[config.mk]
export PLATFORM = ihp-sg13g2
export DESIGN_NAME = prog_loader
export DESIGN_NICKNAME = d
export VERILOG_FILES = /design/src/rtl/prog_loader_pkg.sv /design/src/rtl/prog_ram.sv /design/src/rtl/prog_loader.sv
export SDC_FILE = /design/constraint.sdc
export NUM_CORES = 1
export LEC_CHECK = 0
export BUFFER_PORTS_ARGS = -buffer_cell sg13g2_buf_2
export CAP_MARGIN = 20
export CORE_MARGIN = 22
export CORE_UTILIZATION = 61
export DETAILED_ROUTE_END_ITERATION = 10
export GPL_TIMING_DRIVEN = 0
export HOLD_SLACK_MARGIN = 0.05
export PLACE_DENSITY = 0.83
export REMOVE_ABC_BUFFERS = 1
export SYNTH_ARGS = -nofsm -noshare
export SYNTH_HDL_FRONTEND = slang
export SYNTH_SLANG_ARGS = --single-unit
[constraint.sdc]
create_clock -name clk -period 2.35 [get_ports clk]
set_input_delay 0.235 -clock clk [delete_from_list [all_inputs] [get_ports clk]]
set_output_delay 0.235 -clock clk [all_outputs]
set_load 0.02 [all_outputs]
[src/rtl/prog_loader_pkg.sv]
// prog_loader_pkg: shared sizes, header magic, NOP word and loader FSM state encodings
package prog_loader_pkg;
  localparam int AW = 4;
  localparam int DW = 8;
  localparam int DEPTH = 16;
  localparam logic [3:0] MAGIC = 4'hA;
  localparam logic [7:0] NOP_INSTR = 8'h00;
  localparam logic [2:0] IDLE = 3'd0;
  localparam logic [2:0] HDR = 3'd1;
  localparam logic [2:0] LOAD = 3'd2;
  localparam logic [2:0] CHK = 3'd3;
  localparam logic [2:0] READY = 3'd4;
  localparam logic [2:0] ERR = 3'd5;
endpackage

[src/rtl/prog_ram.sv]
// prog_ram: DEPTH x DW program store, synchronous write, asynchronous read
module prog_ram #(
  parameter int DEPTH = 16,
  parameter int AW = 4,
  parameter int DW = 8
) (
  input  logic          clk,
  input  logic          we,
  input  logic [AW-1:0] waddr,
  input  logic [DW-1:0] wdata,
  input  logic [AW-1:0] raddr,
  output logic [DW-1:0] rdata
);
  logic [DW-1:0] mem [DEPTH];
  // write port; contents are deliberately not reset
  always_ff @(posedge clk)
    if (we) mem[waddr] <= wdata;
  assign rdata = mem[raddr];
endmodule

[src/rtl/prog_loader.sv]
// prog_loader: host byte stream -> writable program store for the CPU (optional trailing checksum: PROG_LOADER_CHECKSUM_EN)
module prog_loader #(
  parameter int DEPTH = prog_loader_pkg::DEPTH,
  parameter int AW = prog_loader_pkg::AW,
  parameter int DW = prog_loader_pkg::DW,
  parameter logic [3:0] MAGIC = prog_loader_pkg::MAGIC
) (
  input  logic          clk,
  input  logic          rst_n,
  input  logic          load_req,
  input  logic          byte_valid,
  input  logic [7:0]    byte_data,
  output logic          byte_ready,
  input  logic [AW-1:0] fetch_addr,
  output logic [DW-1:0] fetch_instr,
  output logic [AW-1:0] prog_last,
  output logic          prog_ready,
  output logic          busy,
  output logic          err
);
  import prog_loader_pkg::*;
  logic [2:0] state_q, state_d;
  logic [AW-1:0] wptr_q, wptr_d, last_q, last_d;
  logic [DW-1:0] rdata;
  logic acc, hdr_ok, at_last;
`ifdef PROG_LOADER_CHECKSUM_EN
  logic [7:0] csum_q, csum_d;
  localparam logic [2:0] AFTER_LOAD = CHK;
`else
  localparam logic [2:0] AFTER_LOAD = READY;
`endif
  assign busy = state_q == HDR || state_q == LOAD || state_q == CHK;
  assign prog_ready = state_q == READY;
  assign err = state_q == ERR;
  assign prog_last = last_q;
  assign byte_ready = busy && !load_req;
  assign acc = byte_valid && byte_ready;
  assign hdr_ok = byte_data[7:4] == MAGIC;
  assign at_last = wptr_q == last_q;
  assign fetch_instr = (prog_ready && fetch_addr <= last_q) ? rdata : NOP_INSTR;
  // next-state: load_req restarts from anywhere, otherwise advance on each accepted byte
  always_comb begin
    state_d = state_q;
    wptr_d = wptr_q;
    last_d = last_q;
`ifdef PROG_LOADER_CHECKSUM_EN
    csum_d = csum_q;
`endif
    if (load_req) begin
      state_d = HDR;
      wptr_d = '0;
`ifdef PROG_LOADER_CHECKSUM_EN
      csum_d = '0;
`endif
    end else if (acc) begin
      case (state_q)
        HDR: begin
          state_d = hdr_ok ? LOAD : ERR;
          last_d = hdr_ok ? byte_data[AW-1:0] : last_q;
          wptr_d = '0;
        end
        LOAD: begin
          state_d = at_last ? AFTER_LOAD : LOAD;
          wptr_d = at_last ? wptr_q : wptr_q + 1'b1;
`ifdef PROG_LOADER_CHECKSUM_EN
          csum_d = csum_q ^ byte_data;
`endif
        end
`ifdef PROG_LOADER_CHECKSUM_EN
        CHK: state_d = (byte_data == csum_q) ? READY : ERR;
`endif
        default: state_d = state_q;
      endcase
    end
  end
  // state registers with asynchronous active-low reset
  always_ff @(posedge clk or negedge rst_n)
    if (!rst_n) begin
      state_q <= IDLE;
      wptr_q <= '0;
      last_q <= '0;
`ifdef PROG_LOADER_CHECKSUM_EN
      csum_q <= '0;
`endif
    end else begin
      state_q <= state_d;
      wptr_q <= wptr_d;
      last_q <= last_d;
`ifdef PROG_LOADER_CHECKSUM_EN
      csum_q <= csum_d;
`endif
    end
  prog_ram #(.DEPTH(DEPTH), .AW(AW), .DW(DW)) u_ram (
    .clk(clk),
    .we(acc && state_q == LOAD),
    .waddr(wptr_q),
    .wdata(byte_data[DW-1:0]),
    .raddr(fetch_addr),
    .rdata(rdata)
  );
endmodule

==> results of run 1 <==
==> metrics by stage <==
step / instance area, µm² / power [mW] / instances / setup TNS [ns] / setup slack [ns]
floorplan: 12800 / 3.44 / 564 / 0 / 0.665
global placement: 13100 / 3.53 / 595 / 0 / 0.0241
detailed placement: 13300 / 3.55 / 633 / -0.757 / -0.104
CTS: 14900 / 6.44 / 695 / 0 / 0.00493
global route: 15000 / 6.60 / 696 / -0.0154 / -0.0123
finish: 15000 / 6.45 / 696 / 0 / 0.146
==> layout make-up <==
| type | count | area share [%] |
|---|---|---|
| Clock buffer | 49 | 10.0 |
| Clock inverter | 11 | 0.400 |
| Inverter | 7 | 0.255 |
| Multi-Input combinational cell | 290 | 33.5 |
| Sequential cell | 139 | 45.5 |
| Tie cell | 128 | 6.21 |
| Timing Repair Buffer | 72 | 4.06 |
==> what timing repair did <==
item / in CTS / in global routing
pin swaps: 0 / 1
setup endpoints to repair: 8 / 19
setup buffers: 0 / 1
endpoints found under the hold margin: 4 / 0
hold buffers: 2 / 0
resized for setup: 1 / 3
==> layer usage <==
layer | track usage (%) | wire length, µm | vias to the layer above
Metal3 | 13.8 | 9390 | 151
Metal1 | - | - | 2228
Metal5 | 0 | 48 | -
Metal2 | 24.1 | 12400 | 2102
Metal4 | 0.356 | 892 | 11
==> cells in the final DEF, fill, tap and decap left out <==
| master | instances |
|---|---|
| buf_8 | 33 |
| nor3_2 | 1 |
| a22oi_1 | 5 |
| and3_1 | 1 |
| nand3_1 | 9 |
| buf_4 | 1 |
| nand3b_1 | 2 |
| buf_16 | 16 |
| buf_2 | 33 |
| nor2_2 | 1 |
| or3_1 | 1 |
| inv_1 | 18 |
| dlygate4sd3_1 | 2 |
| xnor2_1 | 4 |
| nor3_1 | 7 |
| a221oi_1 | 9 |
| nor2b_2 | 1 |
| nand4_1 | 6 |
| or2_1 | 3 |
| o21ai_1 | 7 |
| mux4_1 | 32 |
| nand2b_1 | 4 |
| and4_1 | 2 |
| dfrbpq_1 | 139 |
| and2_1 | 2 |
| xor2_1 | 1 |
| nand2_1 | 21 |
| nor2_1 | 8 |
| nor2b_1 | 5 |
| or4_1 | 2 |
| nor4_1 | 3 |
| mux2_1 | 146 |
| nor4_2 | 3 |
| a21oi_1 | 4 |
| buf_1 | 36 |
| tiehi | 128 |
==> kinds of logic after synthesis <==
logic type	after synthesis
other	1
XOR/XNOR	5
flip-flops	139
buffers and inverters	68
multiplexers	178
AO/OA/AOI/OAI	25
AND/OR/NAND/NOR	82
==> sequential cells by signal, indices dropped and copies added (netlist names) <==
name	flops
u_ram.mem	128
prog_last	4
wptr_q	4
state_q	3
==> Yosys cell counts (2+ instances only) <==
cell type  count  area, µm²
xnor2_1        4       58.1
nand2b_1       4       36.3
or2_1          3       27.2
buf_2         17        154
buf_1         35        254
nand4_1        6       65.3
nand3_1        9       81.6
nor4_2         2       43.5
o21ai_1        7       63.5
nor4_1         4       43.5
nor3_1         8       72.6
dfrbpq_1     139       6810
or4_1          2       29.0
buf_4          8        116
a22oi_1        5       54.2
nand3b_1       2       25.4
a21oi_1        4       36.3
and4_1         2       29.0
inv_1          7       38.1
mux2_1       146       2650
nand2_1       21        152
a221oi_1       9        131
and2_1         2       18.1
mux4_1        32       1220
nor2_1         8       58.1
nor2b_1        5       45.4
==> worst max-delay path by stage <==
stage / startpoint / endpoint / slack, ns
global route: state_q[1]$_DFFE_PN0P_ / u_ram.mem[3][6]$_DFFE_PP_ / -0.01
detailed placement: load_req / u_ram.mem[1][1]$_DFFE_PP_ / -0.10
finish: load_req / u_ram.mem[4][5]$_DFFE_PP_ / 0.15
floorplan: state_q[1]$_DFFE_PN0P_ / u_ram.mem[1][0]$_DFFE_PP_ / 0.66
CTS: fetch_addr[1] / fetch_instr[3] / 0.005
global placement: load_req / u_ram.mem[1][1]$_DFFE_PP_ / 0.02
==> worst register-to-register path, stage delays in order, from the launching register on <==
cell      delay (ns)
dfrbpq_1        0.23
nor2b_2         0.19
nand4_1         0.35
nor3_1          0.92
mux2_1          0.33
==> power by group through the flow <==
stage / logic, mW / registers [mW] / clock network (mW)
2_1_floorplan: 0.142 / 3.29 / 0
3_3_place_gp: 0.239 / 3.29 / 0
3_5_place_dp: 0.257 / 3.29 / 0
4_1_cts: 0.261 / 3.27 / 2.91
5_1_grt: 0.290 / 3.27 / 3.03
6_report: 0.269 / 3.27 / 2.91
==> impl_metrics.csv, run 1 <==
group,metric,value,unit
floorplan,pin_count,32,
setup_path,cells_along_the_critical_path,"dlygate4sd3_1, buf_2, nor2_2, nand4_1, nor3_1, mux2_1",
timing,timing_max_transition_violations_final,0,
drt,detail_route.wirelength,22700,µm
setup_path,timing.critical_path.max_delay_family,"simple AND/OR/NAND/NOR gates",
timing,slew_headroom,57.7,%
synth,synth-xor-area-share,0.585,%
run_status,result_of_the_run,"finished with violations",
clocking,tritoncts.num_buffers,49,
timing,report.final.setup_viol,0,
setup_path,worst-path-buf-inv,2,
hold_path,min_delay_worst_endpoint,"u_ram.mem[7][6]$_DFFE_PP_",
run_status,violations,"max-fanout violations",
global_route,grt_first_pass_wirelength,35400,µm
final_layout,diodes,0,
job,max_cap_violation_count,0,
drt,detail_route.drc_violations,0,
pwr,pwr-share-seq,50.7,%
drt,drt_first_pass_iters,4,
pwr,peakVddDrop,2930,µV
final_layout,layout.nets,703,
setup_path,cp-end-kind,"flop",
final_layout,share_of_the_core_filled_with_cells_in_the_final_layout,75.3,%
setup_path,critical_path_s_slowest_cell,"nor3_1",
synth,combinational_family_with_the_most_area_after_synthesis,"multiplexers",
pwr,pwr-share-clk,45.2,%
floorplan,placementRows,37,
final_layout,total_area_of_multi_input_combinational_cells,5020,µm²
drt,vias,4492,
synth,synth_simple_gate_area_share,6.26,%
clocking,tritoncts_clock_tree,"built",
global_route,grt_start_max_net_pins,17,
timing,hold_viol,0,
synth,syn_avg_cell_area,24.9,µm²
clocking,clk_sinks,139,
synth,synth.mux.area_fraction,31.2,%
final_layout,drive_above_1_share,12.8,%
floorplan,floorplan.initialDensity,62.4,%
pwr,internal_power,5.40,mW
floorplan,tap-cell-count,0,
drt,drt.antenna.violating_nets,0,
final_layout,filler_cell_count,735,
setup_path,worst_r2r_endpoint,"u_ram.mem[4][5]$_DFFE_PP_",
clocking,insertion_delay_of_the_later_clocked_pin_in_the_worst_skew_pair,0.38,ns
synth,netlist_area,12400,µm²
placement,port_buffers,31,
pwr,combinationalPowerShare,4.2,%
timing,skew,0.0226,ns
floorplan,floorplan.die_area,34800,µm²
setup_path,worst_ep_arrival,2.43,ns
setup_path,crit_path_max_fanout,8,
floorplan,die_boundary_width,187,µm
setup_path,logic_depth_of_the_worst_register_to_register_path,4,
timing,max_clock_freq,454,MHz
hold_path,holdPathStages,2,
floorplan,die_h,187,µm
synth,synth-seq-area-share,54.9,%
drt,via_per_inst,6.45,
timing,rsz0062_at_grt,"yes",
setup_path,element_type_at_the_critical_path_start,"primary input",
synth,synthesis.yosys.warnings,1,
floorplan,core_area,19900,µm²
hold_path,hold_path_class,"primary input to flop",
timing,post-route-period-util,93.8,%
setup_path,crit_path_max_incr_delay,0.92,ns
drt,initialDrtViolationCount,237,
global_route,track_usage,9.25,%
timing,holdWs,0.0927,ns
setup_path,cp.required,2.58,ns
setup_path,reg2reg_slack,0.17,ns
clocking,cts_root_buf,"buf_8",
global_route,gr-total-overflow,0,
final_layout,area_growth_syn_to_layout,20.7,%
setup_path,crit_type,"primary input to flop",
synth,ys_seq_elements,139,
timing,period_minus_slack,2.20,ns
global_route,grt_pass1_vias,4795,
pwr,power.density_cell_area,431,nW/µm²
setup_path,timing.critical_path.depth,6,
pwr,power.switching,1.05,mW
placement,dp.final_hpwl,16200,µm
clocking,max-clock-path-buffers,3,
hold_path,hp-start,"byte_data[6]",
synth,synth_cells,498,
synth,synth-compound-area-share,2.29,%
timing,pins_over_their_fanout_limit,1,
clocking,htree_levels,5,
timing,worst_slew_pin_slew,1.06,ns
global_route,grt_antenna_before_repair,0,
setup_path,timing.rr.start,"state_q[1]$_DFFE_PN0P_",
pwr,p_leak,423,nW
synth,predominant_post_synthesis_flop_cell,"dfrbpq_1",
pwr,p_sw_share,16.3,%
drt,wl_per_cell,32.6,µm
synth,yosys.cell_types.count,33,
clocking,clkTransAtPathRegs,0.03,ns
placement,place.gp.congestion,0.466,
final_layout,seqCellArea,6810,µm²
Power figures use the tool's default switching activity.
==> run 2: changes to the inputs <==
--- a/config.mk
+++ b/config.mk
@@ -12,8 +12,7 @@
 export DETAILED_ROUTE_END_ITERATION = 10
 export GPL_TIMING_DRIVEN = 0
 export HOLD_SLACK_MARGIN = 0.05
-export PLACE_DENSITY = 0.83
-export REMOVE_ABC_BUFFERS = 1
+export PLACE_DENSITY_LB_ADDON = 0.3
 export SYNTH_ARGS = -nofsm -noshare
 export SYNTH_HDL_FRONTEND = slang
 export SYNTH_SLANG_ARGS = --single-unit
==> constraint.sdc (replaced) <==
create_clock -name clk -period 2.2 [get_ports clk]
set_input_delay 0.22 -clock clk [delete_from_list [all_inputs] [get_ports clk]]
set_output_delay 0.22 -clock clk [all_outputs]
set_load 0.02 [all_outputs]
==> impl_metrics.csv, run 2 (same netlist as run 1, synthesis figures left out) <==
group,metric,value,unit
run_status,result_of_the_run,"finished with violations",
run_status,violations,"max-fanout violations",
placement,place.gp.congestion,0.457,
drt,initialDrtViolationCount,322,
setup_path,worst_ep_arrival,1.82,ns
global_route,grt_antenna_before_repair,0,
setup_path,crit_path_max_fanout,8,
setup_path,cp-end-kind,"primary output",
pwr,peakVddDrop,5010,µV
setup_path,cp.required,1.98,ns
timing,period_minus_slack,2.04,ns
floorplan,pin_count,32,
timing,fin_tns_setup,0,ns
setup_path,crit_type,"primary input to primary output",
pwr,combinationalPowerShare,4.4,%
pwr,p_leak,412,nW
final_layout,largest_reg_flops,128,
clocking,cts.repair_timing.setup_buffer_count,0,
global_route,grt_start_max_net_pins,17,
floorplan,floorplan.initialDensity,62.4,%
clocking,max-clock-path-buffers,3,
floorplan,tap-cell-count,0,
clocking,tritoncts.num_buffers,49,
setup_path,element_type_at_the_critical_path_start,"primary input",
pwr,p_sw_share,16.1,%
job,max_cap_violation_count,0,
timing,hold_viol,0,
final_layout,top_register,"u_ram.mem",
timing,timing_max_transition_violations_final,0,
floorplan,floorplan.die_area,34800,µm²
drt,vias,4611,
timing,worst_slew_pin_slew,0.477,ns
global_route,gr-total-overflow,0,
final_layout,fin_area,15200,µm²
pwr,power.density_cell_area,452,nW/µm²
timing,report.final.setup_viol,0,
setup_path,logic_depth_of_the_worst_register_to_register_path,6,
final_layout,drive_above_1_share,13.6,%
timing,skew,0.00551,ns
setup_path,crit_path_from,"fetch_addr[2]",
placement,placement.cell_area,13600,µm²
floorplan,die_boundary_width,187,µm
drt,via_per_inst,6.35,
final_layout,filler_cell_count,715,
clocking,htree_levels,5,
floorplan,placementRows,37,
final_layout,mostFrequentLayoutCell,"mux2_1",
final_layout,diodes,0,
final_layout,layout.nets,733,
global_route,track_usage,9.39,%
drt,detail_route.wirelength,23400,µm
clocking,clk_sinks,139,
setup_path,timing.rr.start,"state_q[1]$_DFFE_PN0P_",
clocking,tritoncts_clock_tree,"built",
timing,post-route-period-util,92.6,%
timing,rsz0062_at_grt,"no",
global_route,grt_pass1_vias,4867,
timing,pins_over_their_fanout_limit,1,
final_layout,area_growth_syn_to_layout,22.8,%
hold_path,hold_path_class,"primary input to asynchronous set/reset pin",
clocking,cts_root_buf,"buf_8",
placement,port_buffers,18,
drt,drt_first_pass_iters,7,
timing,slew_headroom,81.0,%
final_layout,top_library_cells_by_usage_in_the_layout_fill_and_taps_aside,"146 x mux2_1, 139 x dfrbpq_1, 128 x tiehi",
global_route,grt_first_pass_wirelength,36000,µm
pwr,pwr-share-clk,44.9,%
floorplan,die_h,187,µm
pwr,internal_power,5.77,mW
drt,drt.antenna.violating_nets,0,
pwr,pwr-share-seq,50.7,%
clocking,insertion_delay_of_the_later_clocked_pin_in_the_worst_skew_pair,0.36,ns
pwr,power.switching,1.11,mW
drt,detail_route.drc_violations,0,
placement,dp.final_hpwl,16600,µm
floorplan,core_area,19900,µm²
drt,wl_per_cell,32.2,µm
timing,max_clock_freq,491,MHz
clocking,clkTransAtPathRegs,0.03,ns
## run 2: cell types whose count changed in the layout (fill, tap and decap cells not counted), sizes merged
cell / change
buf: +31
dlygate4sd3: -1
## run 2: path summary, 6_finish.rpt
path / endpoint / slack [ns]
max in group asynchronous: state_q[0]$_DFFE_PN0P_ / 1.78
hold reg to reg: u_ram.mem[13][5]$_DFFE_PP_ / 0.32
setup reg to reg: u_ram.mem[4][1]$_DFFE_PP_ / 0.72
setup / recovery: fetch_instr[7] / 0.16
hold / removal: wptr_q[0]$_DFFE_PN0P_ / 0.07
min in group clk: u_ram.mem[13][4]$_DFFE_PP_ / 0.16
## run 2: timing repair
item,4_1_cts,5_1_grt
hold buffers,1,0
endpoints found under the setup margin,1,2
gates resized for setup,1,1
endpoints found under the hold margin,1,0
gates cloned,0,0
## run 2: cell type report
class / instances / area [µm²] / share of cell area [%]
clock buffers: 49 / 1500 / 9.87
repair buffers: 41 / 343 / 2.25
inverters: 7 / 38.1 / 0.250
plain buffers: 61 / 548 / 3.60
flip-flops and latches: 139 / 6810 / 44.7
multi-input cells: 290 / 5000 / 32.8
clock inverters: 11 / 59.9 / 0.393
tie cells: 128 / 929 / 6.10
## run 2: layer usage
layer	wire length [µm]	up-vias	GRT usage (%)
Metal3	9640	178	14.0
Metal4	1150	4	0.277
Metal1	-	2281	-
Metal5	38	-	0
Metal2	12600	2148	24.6
## run 2: per-stage QoR
step	total power [mW]	worst slack, ns	utilization, %	hold WS, ns	std cells
after floorplan	3.73	0.701	-	0.299	625
after CTS	6.88	0.0492	76.7	0.0571	726
final	6.88	0.164	76.7	0.0709	726
after global routing	7.03	0.0625	76.7	0.0601	726
after detailed placement	3.81	-0.00340	68.7	0.310	665
after global placement	3.79	0.358	67.9	0.308	643
## run 2: power groups by stage
stage               registers, mW  clock network [mW]  logic (mW)
global placement             3.51                   0       0.279
CTS                          3.49                3.10       0.298
floorplan                    3.51                   0       0.217
detailed placement           3.51                   0       0.295
finish                       3.49                3.09       0.304
global route                 3.49                3.22       0.329
## run 2: critical path: stages
cell and delay [ns]:
buf_1 0.17, buf_2 0.17, buf_1 0.40, mux4_1 0.29, mux2_1 0.12, nand2_1 0.06
a221oi_1 0.21, buf_2 0.16
==> run 3: changes to the inputs <==
--- a/config.mk
+++ b/config.mk
@@ -5,6 +5,7 @@
 export SDC_FILE = /design/constraint.sdc
 export NUM_CORES = 1
 export LEC_CHECK = 0
+export ABC_AREA = 1
 export BUFFER_PORTS_ARGS = -buffer_cell sg13g2_buf_2
 export CAP_MARGIN = 20
 export CORE_MARGIN = 22
==> impl_metrics.csv, run 3 <==
group,metric,value,unit
drt,detail_route.wirelength,35300,µm
drt,initialDrtViolationCount,686,
timing,fin_ws,0.162,ns
synth,syn_avg_cell_area,14.1,µm²
global_route,grt_start_max_net_pins,17,
drt,via_per_inst,6.05,
final_layout,top_register,"u_ram.mem",
hold_path,hold_path_class,"primary input to flop",
job,max_cap_violation_count,0,
synth,synthesis.yosys.warnings,1,
clocking,htree_levels,5,
final_layout,fin_area,17100,µm²
setup_path,crit_path_from,"fetch_addr[2]",
clocking,max-clock-path-buffers,3,
timing,rsz0062_at_grt,"no",
timing,period_minus_slack,2.04,ns
drt,vias,7654,
synth,netlist_area,14000,µm²
setup_path,cp-end-kind,"primary output",
timing,timing_max_transition_violations_final,0,
clocking,insertion_delay_of_the_later_clocked_pin_in_the_worst_skew_pair,0.37,ns
placement,placed_cells,1204,
timing,post-route-period-util,92.6,%
final_layout,filler_cell_count,1003,
global_route,grt_pass1_vias,7441,
placement,detailedPlace.worstSlack,0.124,ns
clocking,tritoncts.num_buffers,49,
setup_path,crit_end,"fetch_instr[0]",
clocking,clkTransAtPathRegs,0.02,ns
floorplan,pin_count,32,
setup_path,logic_depth_of_the_worst_register_to_register_path,10,
run_status,violations,"max-fanout violations",
timing,max_clock_freq,491,MHz
setup_path,crit_type,"primary input to primary output",
synth,synth_top_cell_by_area,"dfrbpq_1",
clocking,clk_sinks,139,
synth,synth_cells,992,
timing,slew_headroom,85.9,%
final_layout,layout.nets,1272,
synth,yosys.cell_types.count,25,
placement,dp.final_hpwl,26300,µm
synth,ys_top_cells_by_area,"dfrbpq_1 49%, nand2_1 16%, nand3_1 12%, a21oi_1 2.9%, o21ai_1 2.8%",
setup_path,crit_path_max_fanout,8,
drt,drt.antenna.violating_nets,0,
final_layout,area_growth_syn_to_layout,22.6,%
floorplan,die_h,195,µm
pwr,power.density_cell_area,402,nW/µm²
global_route,gr-total-overflow,0,
placement,place.gp.congestion,0.519,
placement,placement.cell_area,15600,µm²
placement,port_buffers,20,
final_layout,top_library_cells_by_usage_in_the_layout_fill_and_taps_aside,"314 x nand2_1, 185 x nand3_1, 139 x dfrbpq_1",
pwr,p_leak,424,nW
setup_path,reg2reg_slack,0.33,ns
drt,detail_route.drc_violations,0,
final_layout,mostFrequentLayoutCell,"nand2_1",
timing,skew,0.00507,ns
setup_path,element_type_at_the_critical_path_start,"primary input",
setup_path,worst_r2r_endpoint,"u_ram.mem[9][6]$_DFFE_PP_",
final_layout,diodes,0,
final_layout,finish.cell_count_without_fillers,1265,
clocking,tritoncts_clock_tree,"built",
final_layout,drive_above_1_share,10.2,%
pwr,total_power,6.89,mW
setup_path,cp.required,1.98,ns
final_layout,largest_reg_flops,128,
floorplan,floorplan.die_area,38200,µm²
floorplan,floorplan.initialDensity,62.7,%
synth,post_synth_most_frequent_cells,"314 x nand2_1, 185 x nand3_1, 139 x dfrbpq_1, 63 x inv_1, 48 x buf_1",
floorplan,die_boundary_width,195,µm
timing,report.final.setup_viol,0,
timing,pins_over_their_fanout_limit,1,
drt,drt_first_pass_iters,5,
setup_path,worst_ep_arrival,1.82,ns
timing,worst_slew_pin_slew,0.354,ns
global_route,track_usage,12.4,%
synth,predominant_post_synthesis_flop_cell,"dfrbpq_1",
floorplan,core_area,22300,µm²
global_route,grt_first_pass_wirelength,53300,µm
synth,post-synth-top-area-fraction,48.7,%
timing,hold_viol,0,
run_status,result_of_the_run,"finished with violations",
drt,wl_per_cell,27.9,µm
setup_path,timing.rr.start,"state_q[1]$_DFFE_PN0P_",
pwr,peakVddDrop,6950,µV
synth,ys_seq_elements,139,
floorplan,placementRows,39,
global_route,grt_antenna_before_repair,0,
timing,fin_tns_setup,0,ns
clocking,cts_root_buf,"buf_8",
synth,synth-seq-area-share,48.7,%
synth,yosys.cell_count.top_type,"nand2_1",
floorplan,tap-cell-count,0,
run 3: metal layers:
metal | part of all wire (%) | wire, µm | up-vias | GRT usage [%]
Metal2 | 46 | 16300 | 3478 | 30.3
Metal1 | - | - | 3721 | -
Metal5 | 0.84 | 297 | - | 0.154
Metal4 | 9.2 | 3260 | 24 | 1.39
Metal3 | 44 | 15500 | 431 | 19.2
run 3: what timing repair did:
item | 4_1_cts | 5_1_grt
endpoints found under the hold margin | 3 | 0
setup buffers | 0 | 0
resized for setup | 0 | 1
hold buffers | 1 | 0
setup endpoints to repair | 0 | 2
run 3: how the worst min path moves through the flow:
stage                                     startpoint                    endpoint  cells after the start
final                                   byte_data[7]   u_ram.mem[5][7]$_DFFE_PP_                      3
after global routing                    byte_data[7]   u_ram.mem[5][7]$_DFFE_PP_                      3
after CTS                               byte_data[7]   u_ram.mem[5][7]$_DFFE_PP_                      3
after detailed placement   u_ram.mem[9][3]$_DFFE_PP_   u_ram.mem[9][3]$_DFFE_PP_                      2
after global placement     u_ram.mem[9][3]$_DFFE_PP_   u_ram.mem[9][3]$_DFFE_PP_                      2
after floorplan           u_ram.mem[11][3]$_DFFE_PP_  u_ram.mem[11][3]$_DFFE_PP_                      2
run 3: through the flow:
step | utilization, % | hold slack (ns)
floorplan | - | 0.263
global placement | 67.7 | 0.273
detailed placement | 69.8 | 0.276
CTS | 76.9 | 0.118
global route | 76.9 | 0.140
finish | 76.9 | 0.139
run 3: cells by family (layout without fill, tap and decap cells):
family	count (synthesis)	count (layout)	synth area share, %
xor+xnor	4	4	0.415
buf+inv	145	291	8.94
compound gates	90	90	5.90
flops	139	139	48.7
other cells	1	128	0.0519
simple gates	613	613	36.0
run 3: layout make-up:
cell class | count | area (µm²) | area share [%]
Multi-Input combinational cell | 707 | 5920 | 34.5
Clock inverter | 11 | 59.9 | 0.349
Buffer | 78 | 875 | 5.10
Clock buffer | 49 | 1500 | 8.78
Tie cell | 128 | 929 | 5.42
Sequential cell | 139 | 6810 | 39.7
Timing Repair Buffer | 86 | 671 | 3.92
Inverter | 67 | 376 | 2.19
run 3: critical path: stages:
cell	delay, ns
buf_4	0.07
buf_1	0.18
inv_1	0.08
buf_2	0.11
buf_1	0.21
buf_2	0.15
buf_1	0.18
a21oi_1	0.12
o21ai_1	0.10
nand3_1	0.14
a21oi_1	0.11
nor2_1	0.05
buf_2	0.10
run 3: power breakdown:
part           switching (mW)  internal [mW]
sequential             0.0156           3.45
clock                   0.943           2.17
combinational           0.220         0.0859
